Note: the PDK is modified. The flow below ran on IHP SG13G2 with a modified .lib file, in which the cells' delays, pin capacitances and power were randomly rescaled. The results are therefore not those of the original IHP SG13G2. The other PDK files (.lef, .gds, wire RC) are unchanged.

===== config.mk =====
export PLATFORM = ihp-sg13g2
export DESIGN_NAME = noise_rr_scheduler
export DESIGN_NICKNAME = d
export VERILOG_FILES = /design/src/rtl/noise_rr_scheduler.sv
export SDC_FILE = /design/constraint.sdc
export NUM_CORES = 1
export LEC_CHECK = 0
export BUFFER_PORTS_ARGS = -buffer_cell sg13g2_buf_2
export CAP_MARGIN = 20
export CORE_UTILIZATION = 40
export CTS_BUF_LIST = sg13g2_buf_16
export CTS_CLUSTER_SIZE = 4
export DETAILED_ROUTE_END_ITERATION = 7
export HOLD_SLACK_MARGIN = 0.06
export LIB_FILES = /design/modified/sg13g2_stdcell_typ_1p20V_25C.lib
export PLACE_DENSITY_LB_ADDON = 0.2
export SLEW_MARGIN = 20
export SYNTH_ARGS = -nofsm -noshare
export SYNTH_HDL_FRONTEND = slang
export SYNTH_SLANG_ARGS = --single-unit
export TNS_END_PERCENT = 1

===== constraint.sdc =====
create_clock -name clk -period 2.85 [get_ports clk]
set_clock_uncertainty 0.15 [all_clocks]
set_input_delay 0.1425 -clock clk [delete_from_list [all_inputs] [get_ports clk]]
set_output_delay 0.1425 -clock clk [all_outputs]
set_load 0.03 [all_outputs]

===== src/rtl/noise_rr_scheduler.sv =====
// noise_rr_scheduler: round-robin sharing of one noise generator; grants bursts of BURST_LEN samples, returns tagged samples
module noise_rr_scheduler #(
  parameter int N_REQ = 4,
  parameter int ID_W = 2,
  parameter int BURST_LEN = 4
) (
  input  logic               clk,
  input  logic               reset,
  input  logic [N_REQ-1:0]   req,
  input  logic [2*N_REQ-1:0] req_level,
  output logic [N_REQ-1:0]   grant,
  output logic               gen_enable,
  output logic [1:0]         gen_level,
  input  logic [15:0]        gen_noise,
  output logic               rsp_valid,
  output logic [ID_W-1:0]    rsp_id,
  output logic [15:0]        rsp_data,
  output logic               rsp_last,
  output logic               busy
);
  if (ID_W != $clog2(N_REQ)) begin : g_cfg
    $error("ID_W must equal clog2(N_REQ)");
  end
  typedef enum logic {IDLE, SERVE} state_t;
  state_t state, state_n;
  logic [ID_W-1:0] ptr, owner, winner, idx, nxt_ptr;
  logic [1:0] lvl_q;
  logic [7:0] cnt;
  logic last;
  assign last = cnt == 8'(BURST_LEN - 1);
  assign nxt_ptr = owner == ID_W'(N_REQ - 1) ? '0 : owner + 1'b1;
  assign busy = state == SERVE;
  assign gen_enable = busy && req[owner];
  assign gen_level = gen_enable ? lvl_q : 2'b00;
  always_comb begin
    winner = ptr;
    idx = '0;
    for (int k = N_REQ - 1; k >= 0; k--) begin
      idx = ID_W'((int'(ptr) + k) % N_REQ);
      winner = req[idx] ? idx : winner;
    end
  end
  always_comb begin
    state_n = state;
    if (state == IDLE) state_n = |req ? SERVE : IDLE;
    else if (!req[owner] || last) state_n = IDLE;
  end
  always_ff @(posedge clk or posedge reset) begin
    if (reset) begin
      state <= IDLE;
      ptr <= '0;
      owner <= '0;
      lvl_q <= 2'b00;
      cnt <= '0;
      grant <= '0;
      rsp_valid <= 1'b0;
      rsp_id <= '0;
      rsp_data <= '0;
      rsp_last <= 1'b0;
    end else begin
      state <= state_n;
      rsp_valid <= 1'b0;
      rsp_last <= 1'b0;
      if (state == IDLE) begin
        if (|req) begin
          owner <= winner;
          lvl_q <= req_level[{winner, 1'b0} +: 2];
          grant <= N_REQ'(1) << winner;
          cnt <= '0;
        end
      end else begin
        if (req[owner]) begin
          rsp_valid <= 1'b1;
          rsp_data <= gen_noise;
          rsp_id <= owner;
          rsp_last <= last;
          cnt <= cnt + 8'd1;
        end
        if (!req[owner] || last) begin
          grant <= '0;
          ptr <= nxt_ptr;
        end
      end
    end
  end
endmodule


===== ihp-sg13g2_excerpts/config.mk =====
# From ihp-sg13g2/config.mk (excerpt)
# A value set with ?= is a default, which the design's own settings replace.
export DONT_USE_CELLS += \
sg13g2_lgcp_1 \
sg13g2_sighold \
sg13g2_slgcp_1 \
sg13g2_dfrbp_2
export IO_PLACER_V ?= Metal2
export IO_PLACER_H ?= Metal3
export MIN_ROUTING_LAYER    ?= Metal2
export MAX_ROUTING_LAYER    ?= Metal5

===== ihp-sg13g2_excerpts/tech.lef =====
# From ihp-sg13g2/lef/sg13g2_tech.lef (excerpt)
LAYER Metal1
  TYPE ROUTING ;
  DIRECTION HORIZONTAL ;
  PITCH 0.42 ;
  WIDTH 0.16 ;
END Metal1
LAYER Metal2
  TYPE ROUTING ;
  DIRECTION VERTICAL ;
  PITCH 0.48 ;
  WIDTH 0.20 ;
END Metal2
LAYER Metal3
  TYPE ROUTING ;
  DIRECTION HORIZONTAL ;
  PITCH 0.42 ;
  WIDTH 0.20 ;
END Metal3
LAYER Metal4
  TYPE ROUTING ;
  DIRECTION VERTICAL ;
  PITCH 0.48 ;
  WIDTH 0.20 ;
END Metal4
LAYER Metal5
  TYPE ROUTING ;
  DIRECTION HORIZONTAL ;
  PITCH 0.42 ;
  WIDTH 0.20 ;
END Metal5
# From ihp-sg13g2/lef/sg13g2_stdcell.lef (excerpt)
SITE CoreSite
  CLASS CORE ;
  SIZE 0.48 BY 3.78 ;
END CoreSite

===== ihp-sg13g2_excerpts/setRC.tcl =====
# From ihp-sg13g2/setRC.tcl (excerpt)
# Resistance in kohm and capacitance in pF, per um of wire. Final timing uses extracted values instead.
set_layer_rc -layer Metal2 -resistance 2.53519E-03 -capacitance 1.69121E-04
set_layer_rc -layer Metal3 -resistance 1.54329E-03 -capacitance 1.82832E-04
set_layer_rc -layer Metal4 -resistance 6.31424E-04 -capacitance 1.66454E-04
set_layer_rc -layer Metal5 -resistance 6.84051E-04 -capacitance 8.57431E-05
set_wire_rc -signal -resistance 2.07259E-03 -capacitance 1.73072E-04
set_wire_rc -clock -resistance 2.48603E-03 -capacitance 1.44812E-04

===== ihp-sg13g2_excerpts/modified/cells.lib =====
/* modified .lib (not the original values) */
/* Excerpt of the modified library that the flow read. Cells: for some kinds of gate, the type with
   the most instances after synthesis (run 1). Some cells of the worst setup path after layout (run
   1) are included. Delay tables are given for some arcs of that path, cut to the rows and columns
   near its slews and loads. Where several tables fit an arc's edges, the slowest sets its delay;
   tables that set no delay on this path are left out. The other tables are samples, cut to their
   first index points. Everything else is left out. */
/* /design/modified/sg13g2_stdcell_typ_1p20V_25C.lib (modified) */
library (sg13g2_stdcell_typ_1p20V_25C) {
  delay_model : table_lookup;
  capacitive_load_unit (1,pf);
  leakage_power_unit : "1pW";
  time_unit : "1ns";
  voltage_unit : "1V";
  nom_voltage : 1.2;
  power_lut_template (POWER_7x7ds1) {
    variable_1 : input_transition_time;
    variable_2 : total_output_net_capacitance;
  }
  lu_table_template (TIMING_DELAY_7x7ds1) {
    variable_1 : input_net_transition;
    variable_2 : total_output_net_capacitance;
  }
  power_lut_template (passive_POWER_7x1ds1) {
    variable_1 : input_transition_time;
  }
  cell (sg13g2_a21o_1) {
    area : 12.7008;
    cell_leakage_power : 128.22;
    pin (X) {
      direction : "output";
      function : "((A1*A2)+B1)";
      timing () {
        related_pin : "A1";
        timing_sense : positive_unate;
        timing_type : combinational;
        cell_rise (TIMING_DELAY_7x7ds1) {
          index_1 ("0.0186, 0.0966, 0.174");
          index_2 ("0.001, 0.0234");
          values ( \
            "0.0613842, 0.11511", \
            "0.0886487, 0.142469", \
            "0.107971, 0.162645" \
          );
        }
      }
    }
    pin (A1) {
      direction : "input";
      capacitance : 0.00274476;
    }
    pin (A2) {
      direction : "input";
      capacitance : 0.00283541;
    }
    pin (B1) {
      direction : "input";
      capacitance : 0.00265795;
    }
  }
  cell (sg13g2_and2_1) {
    area : 9.072;
    cell_leakage_power : 115.592;
    pin (X) {
      direction : "output";
      function : "(A*B)";
      timing () {
        related_pin : "A";
        timing_sense : positive_unate;
        timing_type : combinational;
        cell_rise (TIMING_DELAY_7x7ds1) {
          index_1 ("0.0186, 0.0966");
          index_2 ("0.001, 0.0234, 0.039");
          values ( \
            "0.0914905, 0.186413, 0.246723", \
            "0.135912, 0.232178, 0.292383" \
          );
        }
      }
    }
    pin (A) {
      direction : "input";
      capacitance : 0.00261884;
    }
    pin (B) {
      direction : "input";
      capacitance : 0.0026122;
    }
  }
  cell (sg13g2_buf_2) {
    area : 9.072;
    pin (X) {
      direction : "output";
      function : "A";
      timing () {
        related_pin : "A";
        timing_sense : positive_unate;
        timing_type : combinational;
        cell_rise (TIMING_DELAY_7x7ds1) {
          index_1 ("0.0966, 0.174");
          index_2 ("0.001, 0.0468, 0.078");
          values ( \
            "0.107535, 0.189431, 0.239706", \
            "0.135393, 0.218993, 0.269345" \
          );
        }
      }
    }
    pin (A) {
      direction : "input";
      capacitance : 0.00230495;
    }
  }
  cell (sg13g2_buf_8) {
    area : 23.5872;
    cell_leakage_power : 692.69;
    pin (X) {
      direction : "output";
      function : "A";
    }
    pin (A) {
      direction : "input";
      capacitance : 0.00753789;
    }
  }
  cell (sg13g2_dfrbpq_1) {
    area : 48.9888;
    cell_leakage_power : 484.99;
    pin (Q) {
      direction : "output";
      function : "IQ";
      timing () {
        related_pin : "CLK";
        timing_sense : non_unate;
        timing_type : rising_edge;
        cell_fall (TIMING_DELAY_7x7ds1) {
          index_1 ("0.0186, 0.0966, 0.174");
          index_2 ("0.001, 0.0234");
          values ( \
            "0.192856, 0.261398", \
            "0.239868, 0.308566", \
            "0.271471, 0.340134" \
          );
        }
      }
    }
    pin (CLK) {
      direction : "input";
      capacitance : 0.00229883;
      internal_power () {
        rise_power (passive_POWER_7x1ds1) {
          index_1 ("0.0186, 0.0966");
          values ( \
            "0.0117096, 0.0113001" \
          );
        }
      }
    }
    pin (D) {
      direction : "input";
      capacitance : 0.00117828;
    }
    pin (RESET_B) {
      direction : "input";
      capacitance : 0.00422193;
    }
    ff (IQ,IQN) {
      clear : "RESET_B'";
      clocked_on : "CLK";
      next_state : "D";
    }
  }
  cell (sg13g2_inv_1) {
    area : 5.4432;
    cell_leakage_power : 34.6518;
    pin (Y) {
      direction : "output";
      function : "!(A)";
    }
    pin (A) {
      direction : "input";
      capacitance : 0.00223661;
    }
  }
  cell (sg13g2_inv_4) {
    area : 10.8864;
    pin (Y) {
      direction : "output";
      function : "!(A)";
      timing () {
        related_pin : "A";
        timing_sense : negative_unate;
        timing_type : combinational;
        cell_rise (TIMING_DELAY_7x7ds1) {
          index_1 ("0.0186, 0.0966, 0.174");
          index_2 ("0.001, 0.0936");
          values ( \
            "0.0125325, 0.0633072", \
            "0.0232995, 0.095118", \
            "0.0284782, 0.120255" \
          );
        }
      }
    }
    pin (A) {
      direction : "input";
      capacitance : 0.00875246;
    }
  }
  cell (sg13g2_mux2_1) {
    area : 18.144;
    cell_leakage_power : 209.388;
    pin (X) {
      direction : "output";
      function : "(!S*A0)+(S*A1)";
      internal_power () {
        related_pin : "S";
        rise_power (POWER_7x7ds1) {
          index_1 ("0.0186, 0.0966");
          index_2 ("0.001, 0.0234, 0.039");
          values ( \
            "0.00907677, 0.00945737, 0.00948487", \
            "0.00898543, 0.00934673, 0.00940513" \
          );
        }
      }
    }
    pin (A0) {
      direction : "input";
      capacitance : 0.00272494;
    }
    pin (A1) {
      direction : "input";
      capacitance : 0.00282692;
    }
    pin (S) {
      direction : "input";
      capacitance : 0.0049493;
    }
  }
  cell (sg13g2_mux4_1) {
    area : 38.1024;
    pin (X) {
      direction : "output";
      function : "(A0*(!S0*!S1))+(A1*(S0*!S1))+(A2*(!S0*S1))+(A3*(S0*S1))";
      timing () {
        related_pin : "S0";
        timing_sense : negative_unate;
        timing_type : combinational;
        when : "(A2 * !A3 * S1)";
        cell_rise (TIMING_DELAY_7x7ds1) {
          index_1 ("0.0186, 0.0966");
          index_2 ("0.001, 0.0234");
          values ( \
            "0.221482, 0.323067", \
            "0.268481, 0.370477" \
          );
        }
      }
    }
    pin (A0) {
      direction : "input";
      capacitance : 0.00272675;
    }
    pin (A1) {
      direction : "input";
      capacitance : 0.00270455;
    }
    pin (A2) {
      direction : "input";
      capacitance : 0.00272543;
    }
    pin (A3) {
      direction : "input";
      capacitance : 0.00278595;
    }
    pin (S0) {
      direction : "input";
      capacitance : 0.0080838;
    }
    pin (S1) {
      direction : "input";
      capacitance : 0.00491769;
    }
  }
  cell (sg13g2_nand2_2) {
    area : 10.8864;
    pin (Y) {
      direction : "output";
      function : "!(A*B)";
      timing () {
        related_pin : "B";
        timing_sense : negative_unate;
        timing_type : combinational;
        cell_fall (TIMING_DELAY_7x7ds1) {
          index_1 ("0.0186, 0.0966, 0.174");
          index_2 ("0.001, 0.0468");
          values ( \
            "0.0436017, 0.173141", \
            "0.0745621, 0.221199", \
            "0.0919442, 0.262214" \
          );
        }
      }
    }
    pin (A) {
      direction : "input";
      capacitance : 0.00503246;
    }
    pin (B) {
      direction : "input";
      capacitance : 0.00514182;
    }
  }
  cell (sg13g2_nand3_1) {
    area : 9.072;
    cell_leakage_power : 73.2352;
    pin (Y) {
      direction : "output";
      function : "!(A*B*C)";
    }
    pin (A) {
      direction : "input";
      capacitance : 0.00259179;
    }
    pin (B) {
      direction : "input";
      capacitance : 0.00270854;
    }
    pin (C) {
      direction : "input";
      capacitance : 0.00268125;
    }
  }
  cell (sg13g2_nor2_1) {
    area : 7.2576;
    cell_leakage_power : 61.3634;
    pin (Y) {
      direction : "output";
      function : "!(A+B)";
      timing () {
        related_pin : "A";
        timing_sense : negative_unate;
        timing_type : combinational;
        cell_rise (TIMING_DELAY_7x7ds1) {
          index_1 ("0.0186, 0.0966");
          index_2 ("0.001, 0.0234");
          values ( \
            "0.0469816, 0.193667", \
            "0.0734839, 0.228525" \
          );
        }
      }
    }
    pin (A) {
      direction : "input";
      capacitance : 0.00231092;
    }
    pin (B) {
      direction : "input";
      capacitance : 0.00221849;
    }
  }
  cell (sg13g2_o21ai_1) {
    area : 9.072;
    cell_leakage_power : 67.1192;
    pin (Y) {
      direction : "output";
      function : "!((A1+A2)*B1)";
      timing () {
        related_pin : "A1";
        timing_sense : negative_unate;
        timing_type : combinational;
        cell_rise (TIMING_DELAY_7x7ds1) {
          index_1 ("0.0186, 0.0966");
          index_2 ("0.001, 0.0234");
          values ( \
            "0.0688467, 0.230336", \
            "0.0982087, 0.263713" \
          );
        }
      }
      internal_power () {
        related_pin : "B1";
        rise_power (POWER_7x7ds1) {
          index_1 ("0.0186, 0.0966");
          index_2 ("0.001, 0.0234, 0.039");
          values ( \
            "0.00103568, 0.00134975, 0.00134509", \
            "0.000941892, 0.00120541, 0.00122924" \
          );
        }
      }
    }
    pin (A1) {
      direction : "input";
      capacitance : 0.00330412;
    }
    pin (A2) {
      direction : "input";
      capacitance : 0.00327379;
    }
    pin (B1) {
      direction : "input";
      capacitance : 0.00314544;
    }
  }
  cell (sg13g2_or2_1) {
    area : 9.072;
    cell_leakage_power : 95.3628;
    pin (X) {
      direction : "output";
      function : "(A+B)";
      timing () {
        related_pin : "A";
        timing_sense : positive_unate;
        timing_type : combinational;
        cell_rise (TIMING_DELAY_7x7ds1) {
          index_1 ("0.0186, 0.0966, 0.174");
          index_2 ("0.001, 0.0234, 0.039");
          values ( \
            "0.0535484, 0.116224, 0.157485", \
            "0.0888539, 0.152027, 0.193338", \
            "0.111622, 0.175621, 0.216894" \
          );
        }
      }
    }
    pin (A) {
      direction : "input";
      capacitance : 0.00264156;
    }
    pin (B) {
      direction : "input";
      capacitance : 0.00245792;
    }
  }
  cell (sg13g2_xor2_1) {
    area : 14.5152;
    cell_leakage_power : 171.88;
    pin (X) {
      direction : "output";
      function : "(A^B)";
      timing () {
        related_pin : "A";
        timing_sense : non_unate;
        timing_type : combinational;
        cell_rise (TIMING_DELAY_7x7ds1) {
          index_1 ("0.0186, 0.0966");
          index_2 ("0.001, 0.0234");
          values ( \
            "0.0446319, 0.144907", \
            "0.0663781, 0.170063" \
          );
        }
      }
    }
    pin (A) {
      direction : "input";
      capacitance : 0.0052282;
    }
    pin (B) {
      direction : "input";
      capacitance : 0.00467341;
    }
  }
}

The following results are with the modified .lib, not the original.
Use of the excerpt's cells after synthesis (run 1) --
Instances and area:
- dfrbpq_1 | count 39, area of all instances 1910.6 sq um
- mux2_1 | count 16, area of all instances 290.3 sq um
- o21ai_1 | count 14, area of all instances 127.0 sq um
- nor2_1 | count 13, area of all instances 94.3 sq um
- nand3_1 | count 11, area of all instances 99.8 sq um
- a21o_1 | count 8, area of all instances 101.6 sq um
- xor2_1 | count 7, area of all instances 101.6 sq um
- inv_1 | count 6, area of all instances 32.7 sq um
- and2_1 | count 5, area of all instances 45.4 sq um
- buf_8 | count 2, area of all instances 47.2 sq um
- or2_1 | count 2, area of all instances 18.1 sq um
- mux4_1 | count 1, area of all instances 38.1 sq um
- inv_4 | count 1, area of all instances 10.9 sq um
- nand2_2 | count 1, area of all instances 10.9 sq um
- buf_2 | count 1, area of all instances 9.1 sq um
- other types (14) | count 38, area of all instances 379.2 sq um
- total | count 165, area of all instances 3316.7 sq um

Slew, load and delay along the final worst setup path (run 1) --
Extracted parasitics: loads include the wires, and delays are computed at the effective capacitance, not at the whole load.
Launch: path type reg-to-output, clock arrival at the launching flip-flop 0.1782 ns
Arc by arc:
- dfrbpq_1 | arc CLK -> Q, edges rise -> fall, input wire delay 0.0000 ns, input slew 0.0234 ns, load capacitance 0.0217 pF, arc delay 0.2590 ns
- mux4_1 | arc S0 -> X, edges fall -> rise, input wire delay 0.0002 ns, input slew 0.0927 ns, load capacitance 0.0139 pF, arc delay 0.3246 ns
- nand2_2 | arc B -> Y, edges rise -> fall, input wire delay 0.0002 ns, input slew 0.0962 ns, load capacitance 0.0325 pF, arc delay 0.1749 ns
- inv_4 | arc A -> Y, edges fall -> rise, input wire delay 0.0003 ns, input slew 0.1595 ns, load capacitance 0.0173 pF, arc delay 0.0429 ns
- buf_1 | arc A -> X, edges rise -> rise, input wire delay 0.0002 ns, input slew 0.0346 ns, load capacitance 0.0364 pF, arc delay 0.1820 ns
- buf_1 | arc A -> X, edges rise -> rise, input wire delay 0.0008 ns, input slew 0.1768 ns, load capacitance 0.0292 pF, arc delay 0.2156 ns
- buf_2 | arc A -> X, edges rise -> rise, input wire delay 0.0002 ns, input slew 0.1444 ns, load capacitance 0.0331 pF, arc delay 0.1826 ns
At the end point: arrival 1.5622 ns, required time 2.5575 ns, slack 0.9953 ns

The following results are with the modified .lib, not the original.
==> results of run 1 <==
==> what timing repair did <==
item / in CTS / in global routing
hold endpoints to repair: 18 / 0
hold buffers: 19 / 0
resized for setup: 0 / 0
==> tightest hold or removal path: cells and delay by family <==
family / cells / cell delay [ns]
AND/OR/NAND/NOR: 1 / 0.05
AO/OA/AOI/OAI: 2 / 0.11
buffers and inverters: 1 / 0.06
==> routing by layer <==
layer	vias up	global-route usage	routed length, µm
Metal5	-	0	0
Metal4	0	0	57
Metal3	6	0.09697	2996
Metal2	641	0.1476	3467
Metal1	791	-	-
==> registers in the layout (all words and copies together) (netlist names) <==
register	cells
rsp_valid	1
grant	4
cnt	8
busy	1
rsp_data	16
owner	2
rsp_id	2
lvl_q	2
ptr	2
rsp_last	1
==> synth_stat cells, drive strengths merged <==
master  count
nor4        2
a21o        8
nor2       15
and4        2
buf         5
nand4       5
nand2      10
a21oi       4
inv         7
nand2b      5
nand3      11
nor2b       2
mux2       17
or3         1
and2        5
and3        1
xnor2       1
xor2        7
dfrbpq     39
mux4        1
nand3b      1
o21ai      14
or2         2
==> area by class of cell <==
cell class                 count  share of cell area
timing repair buffer          86              0.1974
sequential                    39              0.4190
multi-input combinational    114              0.2833
clock buffer                   9             0.08953
inverter                       7            0.009550
clock inverter                 1            0.001194
==> cell usage in the layout (no fill, tap or decap), drive strengths merged <==
cell type / count
and4: 2
nand3: 11
dfrbpq: 39
nor4: 2
nand2b: 5
nand3b: 1
a21oi: 4
nor2b: 2
or2: 2
xnor2: 1
mux4: 1
dlygate4sd3: 19
mux2: 17
and3: 1
o21ai: 14
xor2: 7
inv: 8
or3: 1
a21o: 8
and2: 5
buf: 76
nor2: 15
nand2: 10
nand4: 5
==> worst min-delay path by stage <==
stage / startpoint / endpoint / slack (ns)
final: req_level[3] / lvl_q[1] / 0.07
after CTS: req_level[3] / lvl_q[1] / 0.06
after detailed placement: grant[1] / grant[1] / 0.18
after global routing: req_level[3] / lvl_q[1] / 0.07
after floorplan: req_level[6] / lvl_q[0] / 0.15
after global placement: grant[3] / grant[3] / 0.18
==> report_power, final <==
part,internal [mW],switching [mW],total [mW]
Combinational,0.310,0.423,0.733
Sequential,1.11,0.0826,1.19
Clock,0.389,0.153,0.542
==> cell families (layout without fill, tap and decap cells) <==
logic type	after synthesis	count (layout)	synth area share
compound gates	26	26	0.07987
flops	39	39	0.5760
mux	18	18	0.1050
simple gates	62	62	0.1696
xor+xnor	8	8	0.03501
buf+inv	12	103	0.03446
==> per-stage QoR <==
step / setup WS [ns] / hold slack [ns]
final: 0.9953 / 0.06711
after floorplan: 1.463 / 0.1528
after detailed placement: 1.049 / 0.1789
after global placement: 1.122 / 0.1788
after CTS: 0.9808 / 0.06138
after global routing: 0.8143 / 0.06775
==> impl_results.md, run 1 <==
- Status: complete, no violations
- Clock slew at reported path FFs: 0.02 ns
- CTS sink count: 39
- DR DRC count: 0
- Share of cells above drive strength 1: 0.2773
- N_diodes: 0
- Area delta synth->final: 37.47%
- Die Width: 126.1 µm
- Placed cell areas: between 0.003 and 0.004 mm²
- Register area share after synthesis: 0.5760
- Slew @ Worst Pin: between 0.4 and 0.5 ns
- Core Region: between 0.007 and 0.008 mm²
- CTS H-Tree Depth: 3
- Max Cap Viol: 0
- Reg-to-reg endpoint: lvl_q[0]
- Final core occ: 0.5781
- Max stage delay cell, worst path: mux4_1
- Final setup fails: 0
- Final Instance Area: between 0.004 and 0.005 mm²
- Pwr Total: ~2.5 mW
- WP buf/inv: 4
- YS warnings: 1
- Vias per inst: roughly 5.6
- Top post-synthesis cells by area: dfrbpq_1 58%, mux2_1 8.8%, o21ai_1 3.8%, xor2_1 3.1%, a21o_1 3.1%
- Pwr Density: between 500 and 600 mW/mm²
- Crit. End Element: primary output
- Yosys top cell by area: dfrbpq_1
- Clk root buf: buf_16
- Worst setup path start: owner[1]
- Post-Syn Nets: ~200
- R2r startpoint: busy
- Pin count of the biggest net entering global routing: 9
- Fmax: about 540 MHz
- Fin crit share: 0.6508
- CP peak stage delay: about 0.32 ns
- Tmin final: 1.855 ns
- I/O pin count: 58
- Crit path depth: 6
- First-pass GRT wire length: between 10000 and 15000 µm
- CTS max path bufs: 2
- CP cell instances: mux4_1 > nand2_2 > inv_4 > buf_1 > buf_1 > buf_2
- Critical path type: flop to primary output
- Synth cell types: 29
- Initial DRC count: 83
- Synth Instances: ~170
- DP Cell Count: roughly 230
- Worst Path Arrival: 1.56 ns
- CTS tree: built
- Worst-Skew Late Latency: around 0.18 ns
- Post-route ant nets: 0
- P_leak: between 150 and 200 nW
- RD Place Congestion: 0.5144
- Mapped Avg Cell Area: between 20 and 25 µm²
- Hold Crit Class: primary input to flop
- Sequential standard cell area: approximately 0.0019 mm²
- # Taps: 0
- Crit start category: flop
- Total track usage: 0.05966
- Flop-to-flop setup slack: 1.01 ns
- FP Rows: 23
- WL final: about 6500 µm
- Cell family contributing the most delay on the critical path: buffers and inverters
- Wire per inst: 25.47 µm
- Die area: ~0.016 mm²
- Syn Std Cell Area: ~0.0033 mm²
- Port Buffers: 57
- Share of the synthesized area in the top cell type: 0.5760
- Overflow after GRT: 0
- Footprint of the multi-input gates: around 0.0013 mm²
- Vias in the first global route: approximately 1.6k
- Post-route insts no fill: around 260
- CTS Buf Count: 9
- TNS Setup: 0 ns
- Peak supply drop: approximately 3.5 mV
- # Post-CTS Setup Buffers: 0
- Initial core utilization: 0.4205
- Hpwl dp: 4861 µm
- RSZ-0062 raised after global routing: no
- Worst-path maximum fanout: 8
- Final hold vios: 0
- Hold path cells: 4
- R2r worst-path depth: 5
- Slew Limit Fails: 0
- Routed vias: between 1k and 1.5k
- Critical path endpoint: gen_enable
- FF+latch count, synth: 39
- WP data required: between 2 and 3 ns
- Most used cell, CP: buf_1
- Initial antenna violation count: 0
- Fill cells: roughly 400
- Worst relative slew slack: 0.8291
- DR pass1 iterations: 4
- Post-layout nets: between 200 and 300
- Pins over their fanout limit: 0
- Die H: roughly 130 µm
Power figures use the tool's default switching activity.
==> run 2: changes to the inputs <==
Settings changed: ABC_AREA from default to 1.
Clock period 2.85 ns to 1.7 ns, I/O delays scaled along.
The following results are with the modified .lib, not the original.
==> run 2 against run 1 <==
  * Design area is 8.0% higher
  * Global-route usage hardly changed
  * Sequential share of layout area is 3.1 points lower
  * Worst hold slack better by 0.0060 ns
  * Synthesized area is 10% higher
  * Synthesized cell count is 33% higher
  * Count of clock-buffer cells in the layout stayed put
  * Combinational power is 130% higher
  * Setup slack worse by 0.85 ns
  * Highest routed layer unchanged
==> impl_results.md, run 2 <==
- I/O pin count: 58
- Fin crit share: 0.9149
- Post-Syn Nets: 249
- Status: complete, no violations
- Leading registers by flop count: rsp_data x16, cnt x8, grant x4
- CTS tree: built
- FF+latch count, synth: 39
- YS warnings: 1
- WP buf/inv: 4
- Hold path cells: 4
- CTS Buf Count: 9
- P_leak: 179.2 nW
- Max stage delay cell, worst path: dfrbpq_1
- Slew @ Worst Pin: between 0.2 and 0.25 ns
- Post-layout nets: 345
- RD Place Congestion: approximately 0.52
- Top post-synthesis cells by area: dfrbpq_1 52%, mux2_1 7.9%, a21oi_1 7.7%, inv_1 6.3%, nor2_1 4.6%
- Fmax: 642.9 MHz
- First-pass GRT wire length: between 10000 and 15000 µm
- RSZ-0062 raised after global routing: no
- Routed vias: about 1.7k
- Most frequent cells in the layout: 58 x buf_2, 43 x inv_1, 38 x dfrbpq_1
- Post-synth top cells: 42 x inv_1, 39 x dfrbpq_1, 31 x a21oi_1, 23 x nor2_1, 16 x mux2_1
- WL final: about 7000 µm
- Worst Min Path Start: req_level[4]
- Initial DRC count: 48
- Post-Place Worst Slack: 0.07903 ns
- Register area share after synthesis: 0.5231
- Post-synth top flop: dfrbpq_1
- # Taps: 0
- CTS max path bufs: 2
- CP cell instances: nand2_2 > o21ai_1 > a22oi_1 > nor2_2 > buf_2 > buf_4 > buf_1 > buf_2
- Slew Limit Fails: 0
- Syn Std Cell Area: ~0.0037 mm²
- Total track usage: 0.05973
- Worst Path Arrival: around 1.3 ns
- Hold Crit Endpoint: lvl_q[0]
- Pwr Total: about 4.6 mW
- Core Region: around 0.0086 mm²
- Pins over their fanout limit: 0
- Share of the synthesized area in the top cell type: 0.5231
- Worst relative slew slack: 0.9103
- Mapped Avg Cell Area: approximately 17 µm²
- Die area: approximately 0.017 mm²
- Post-route ant nets: 0
- Most used cell, CP: buf_2
- FP Rows: 24
- Worst hold slack: about 0.073 ns
- CTS sink count: 39
- Max Cap Viol: 0
- Pwr Density: roughly 940 mW/mm²
- Area delta synth->final: 34.87%
- Overflow after GRT: 0
- Wire per inst: about 23 µm
- Peak supply drop: 8.955 mV
- Final hold vios: 0
- R2r startpoint: ptr[0]
- Hpwl dp: around 5400 µm
- DP Cell Count: about 290
- Port Buffers: between 50 and 60
- R2r worst-path depth: 12
- Worst-path maximum fanout: 8
- Worst-Skew Late Latency: approximately 0.18 ns
- DR pass1 iterations: 4
- Critical path type: flop to primary output
- Vias per inst: approximately 5.4
- Clock slew at reported path FFs: ~0.020 ns
- Initial antenna violation count: 0
- Most common cell after layout, fill and taps aside: buf_2
- Hold Crit Class: primary input to flop
- Die Width: 130.6 µm
- Die H: around 130 µm
- Share of cells above drive strength 1: 0.2898
- Clk root buf: buf_16
- DR DRC count: 0
- CTS H-Tree Depth: 3
- Setup ws final: between 0.1 and 0.15 ns
- Synth Instances: approximately 220
- Final setup fails: 0
- CP peak stage delay: ~0.30 ns
- N_diodes: 0
- TNS Setup: 0 ns
- Synth cell types: 27
- Crit. End Element: primary output
- Pin count of the biggest net entering global routing: 9
- WP data required: 1.46 ns
- Tmin final: 1.555 ns
- Initial core utilization: 0.4236
- Flop-to-flop setup slack: between 0.15 and 0.2 ns
- Yosys top cell by area: dfrbpq_1
- Reg-to-reg endpoint: lvl_q[0]
- Vias in the first global route: around 1.8k
- Most flop-heavy register: rsp_data
- Most common cell in the netlist: inv_1
- Flip-flop count of the largest register after layout: 16
- Post-route insts no fill: between 300 and 400
- Crit start category: flop
- Cell family contributing the most delay on the critical path: buffers and inverters
[run 2: cells by family after synthesis]
family,count (synthesis),share of synthesized area
AO/OA/AOI/OAI,42,0.1097
XOR/XNOR,6,0.02385
buffers and inverters,50,0.1018
flip-flops,39,0.5231
multiplexers,16,0.07949
AND/OR/NAND/NOR,66,0.1620
[run 2: final cells by class]
cell class,count,area [µm²]
clock buffer,9,408.2
clock inverter,1,5.443
fill,470,3696
inverter,44,254.0
multi-input combinational,130,1377
sequential,39,1912
timing repair buffer,91,968.9
[run 2: power breakdown]
group,total [mW],internal (mW),switching [mW]
sequential,2.03,1.88,0.144
clock,0.913,0.653,0.260
combinational,1.69,0.670,1.02
total,4.63,3.21,1.42
[run 2: worst register-to-register path, delay by kind of cell, from the launching register on]
family                    cells  stage delay, ns
and+or+nand+nor               5            0.36
xor gates and xnor gates      2            0.25
buffers and inverters         2            0.18
AOI/OAI and AO/OA             3            0.13
DFF                           1            0.30
[run 2: worst max path at each step]
stage	startpoint	to	slack, ns	cells past startpoint
after floorplan	owner[0]	rsp_data[1]	0.36	7
after global placement	ptr[0]	lvl_q[0]	0.15	12
after detailed placement	ptr[0]	lvl_q[1]	0.08	9
after CTS	ptr[0]	lvl_q[1]	0.07	9
after global routing	owner[0]	gen_enable	0.005	8
final	owner[0]	gen_enable	0.14	8
[run 2: timing repair]
action | CTS | global route
resized for setup | 0 | 3
setup endpoints to repair | 0 | 3
setup buffers | 0 | 0
hold buffers | 18 | 0
endpoints found under the hold margin | 18 | 0
[run 2: per-stage QoR]
| stage | cell area, µm² | utilization |
|---|---|---|
| finish | 4926 | 0.5713 |
| detailed placement | 4204 | 0.4876 |
| global placement | 4197 | 0.4867 |
| global route | 4926 | 0.5713 |
| CTS | 4912 | 0.5697 |
| floorplan | 3652 | - |
[run 2: routing by layer]
metal,wire [µm],global-route usage
Metal2,3824,0.1515
Metal3,3284,0.09452
Metal4,66,0
Metal5,0,0
==> run 3: changes to the inputs <==
==> constraint.sdc (replaced) <==
create_clock -name clk -period 1.7 [get_ports clk]
set_clock_uncertainty 0.15 [all_clocks]
set_input_delay 0.34 -clock clk [delete_from_list [all_inputs] [get_ports clk]]
set_output_delay 0.34 -clock clk [all_outputs]
set_load 0.03 [all_outputs]
The following results are with the modified .lib, not the original.
==> run 3 against run 2 <==
  * Global-route usage shrank 0.27 points
  * Largest cell class unchanged
  * Worst hold slack gained 0.11 ns
  * Final cell count shrank 5.7%
  * First-iteration DRC count grew 60%
  * Die area is the same
  * Utilization shrank 3.9 points
  * Sequential cell count is the same
  * Design area shrank 6.8%
  * Critical path depth shrank 2
  * Wire length shrank 6.5%
  * Register-to-register slack is essentially flat
==> impl_results.md, run 3 (same netlist as run 2, synthesis figures left out) <==
- Status: complete, no violations
- Initial core utilization: 0.4236
- Initial DRC count: 77
- Slew Limit Fails: 0
- Post-route ant nets: 0
- Fin crit share: 0.9151
- Final setup fails: 0
- RD Place Congestion: 0.5152
- Pwr Density: ~1000 mW/mm²
- Die Width: between 100 and 150 µm
- Clk root buf: buf_16
- Metal2 wire length: about 3500 µm
- Footprint of the multi-input gates: 0.001370 mm²
- Wire per inst: 22.66 µm
- DP Cell Count: between 200 and 300
- Tmin final: approximately 1.6 ns
- Wire length on Metal4: roughly 44 µm
- Worst-path maximum fanout: 7
- Hold Crit Class: flop to flop
- CTS max path bufs: 2
- Core Region: 0.008622 mm²
- I/O pin count: 58
- Final core occ: 0.5324
- Vias in the first global route: about 1.7k
- Final hold vios: 0
- Flop-to-flop setup slack: 0.17 ns
- Hpwl dp: roughly 5400 µm
- Port Buffers: 57
- Post-route insts no fill: about 300
- Crit. End Element: primary output
- Metal3 WL post-DR: approximately 3200 µm
- P_leak: 184.2 nW
- DR pass1 iterations: 4
- Routed vias: ~1.6k
- Flip-flop count of the largest register after layout: 16
- Max Cap Viol: 0
- Pwr Total: approximately 4.6 mW
- First-pass GRT wire length: 10710 µm
- DR DRC count: 0
- Total track usage: 0.05702
- Worst hold slack: 0.1863 ns
- CTS tree: built
- Vias per inst: 5.466
- CTS Buf Count: 9
- CTS Hold Bufs: 0
- Critical path type: flop to primary output
- Clock slew at reported path FFs: approximately 0.030 ns
- WP data required: roughly 1.2 ns
- Share of cells above drive strength 1: 0.3041
- Most frequent cells in the layout: 60 x buf_2, 43 x inv_1, 37 x dfrbpq_1
- Worst Path Arrival: between 1 and 1.5 ns
- CTS sink count: 39
- Crit start category: flop
- Peak supply drop: 7.406 mV
- Pins over their fanout limit: 0
- WL final: roughly 6700 µm
- FP Rows: 24
- Area delta synth->final: 25.68%
- CTS H-Tree Depth: 3
- Leading registers by flop count: rsp_data x16, cnt x8, grant x4
- Most common cell after layout, fill and taps aside: buf_2
- Initial antenna violation count: 0
- Fmax: approximately 640 MHz
- Most flop-heavy register: rsp_data
- Sequential standard cell area: about 0.0019 mm²
- Slew @ Worst Pin: 0.2278 ns
- Worst relative slew slack: 0.9092
- Fill cells: roughly 480
- Die area: about 0.017 mm²
- N_diodes: 0
- Worst-Skew Late Latency: around 0.18 ns
- Die H: between 100 and 150 µm
- Pin count of the biggest net entering global routing: 9
- # Taps: 0
- Overflow after GRT: 0
- Post-layout nets: approximately 330
[run 3: changes by cell type in the layout (fill, tap and decap cells not counted), sizes merged]
cell / delta
dlygate4sd3: -18
[run 3: per-layer routing]
| metal | global-route usage | share of wire | vias to the layer above |
|---|---|---|---|
| Metal5 | 0 | 0 | - |
| Metal3 | 0.09431 | 0.47 | 10 |
| Metal2 | 0.1392 | 0.52 | 717 |
| Metal4 | 0 | 0.0066 | 0 |
| Metal1 | - | - | 891 |
[run 3: worst paths after layout]
kind / from / endpoint / cells after the start
setup / recovery: owner[0] / gen_enable / 6
hold / removal: grant[2] / grant[2] / 2
setup reg to reg: owner[0] / rsp_data[11] / 7
hold reg to reg: grant[2] / grant[2] / 2
max in group asynchronous: reset / rsp_data[14] / 4
min in group asynchronous: reset / rsp_data[10] / 2
[run 3: metrics by stage]
| step | area, µm² | setup slack, ns | setup TNS, ns |
|---|---|---|---|
| floorplan | 3652 | 0.08193 | 0 |
| global placement | 4151 | 0.08658 | 0 |
| detailed placement | 4151 | 0.05550 | 0 |
| CTS | 4567 | 0.06060 | 0 |
| global route | 4590 | -0.0004181 | -0.0004181 |
| finish | 4590 | 0.1443 | 0 |
[run 3: report_power, final]
part           switching (mW)  total, mW  internal [mW]
Combinational           0.988       1.62          0.628
Clock                   0.271      0.923          0.653
Sequential              0.156       2.04           1.89
Total                    1.41       4.58           3.17
[run 3: final cells by class]
cell class	instances	share of cell area
Sequential cell	39	0.4170
Multi-Input combinational cell	130	0.2984
Timing Repair Buffer	73	0.1391
Clock buffer	9	0.08893
Inverter	44	0.05534
Clock inverter	1	0.001186
[run 3: timing repair]
action / CTS / global route
resized for setup: 1 / 1
setup buffers: 0 / 3
setup endpoints to repair: 1 / 4
pin swaps: 0 / 1
[run 3: worst max-delay path: stages, from the launching register on]
cell and delay (ns):
dfrbpq_2 0.28, nand2_2 0.07, o21ai_1 0.05, a22oi_1 0.07
nor2_2 0.10, buf_1 0.14, buf_2 0.17
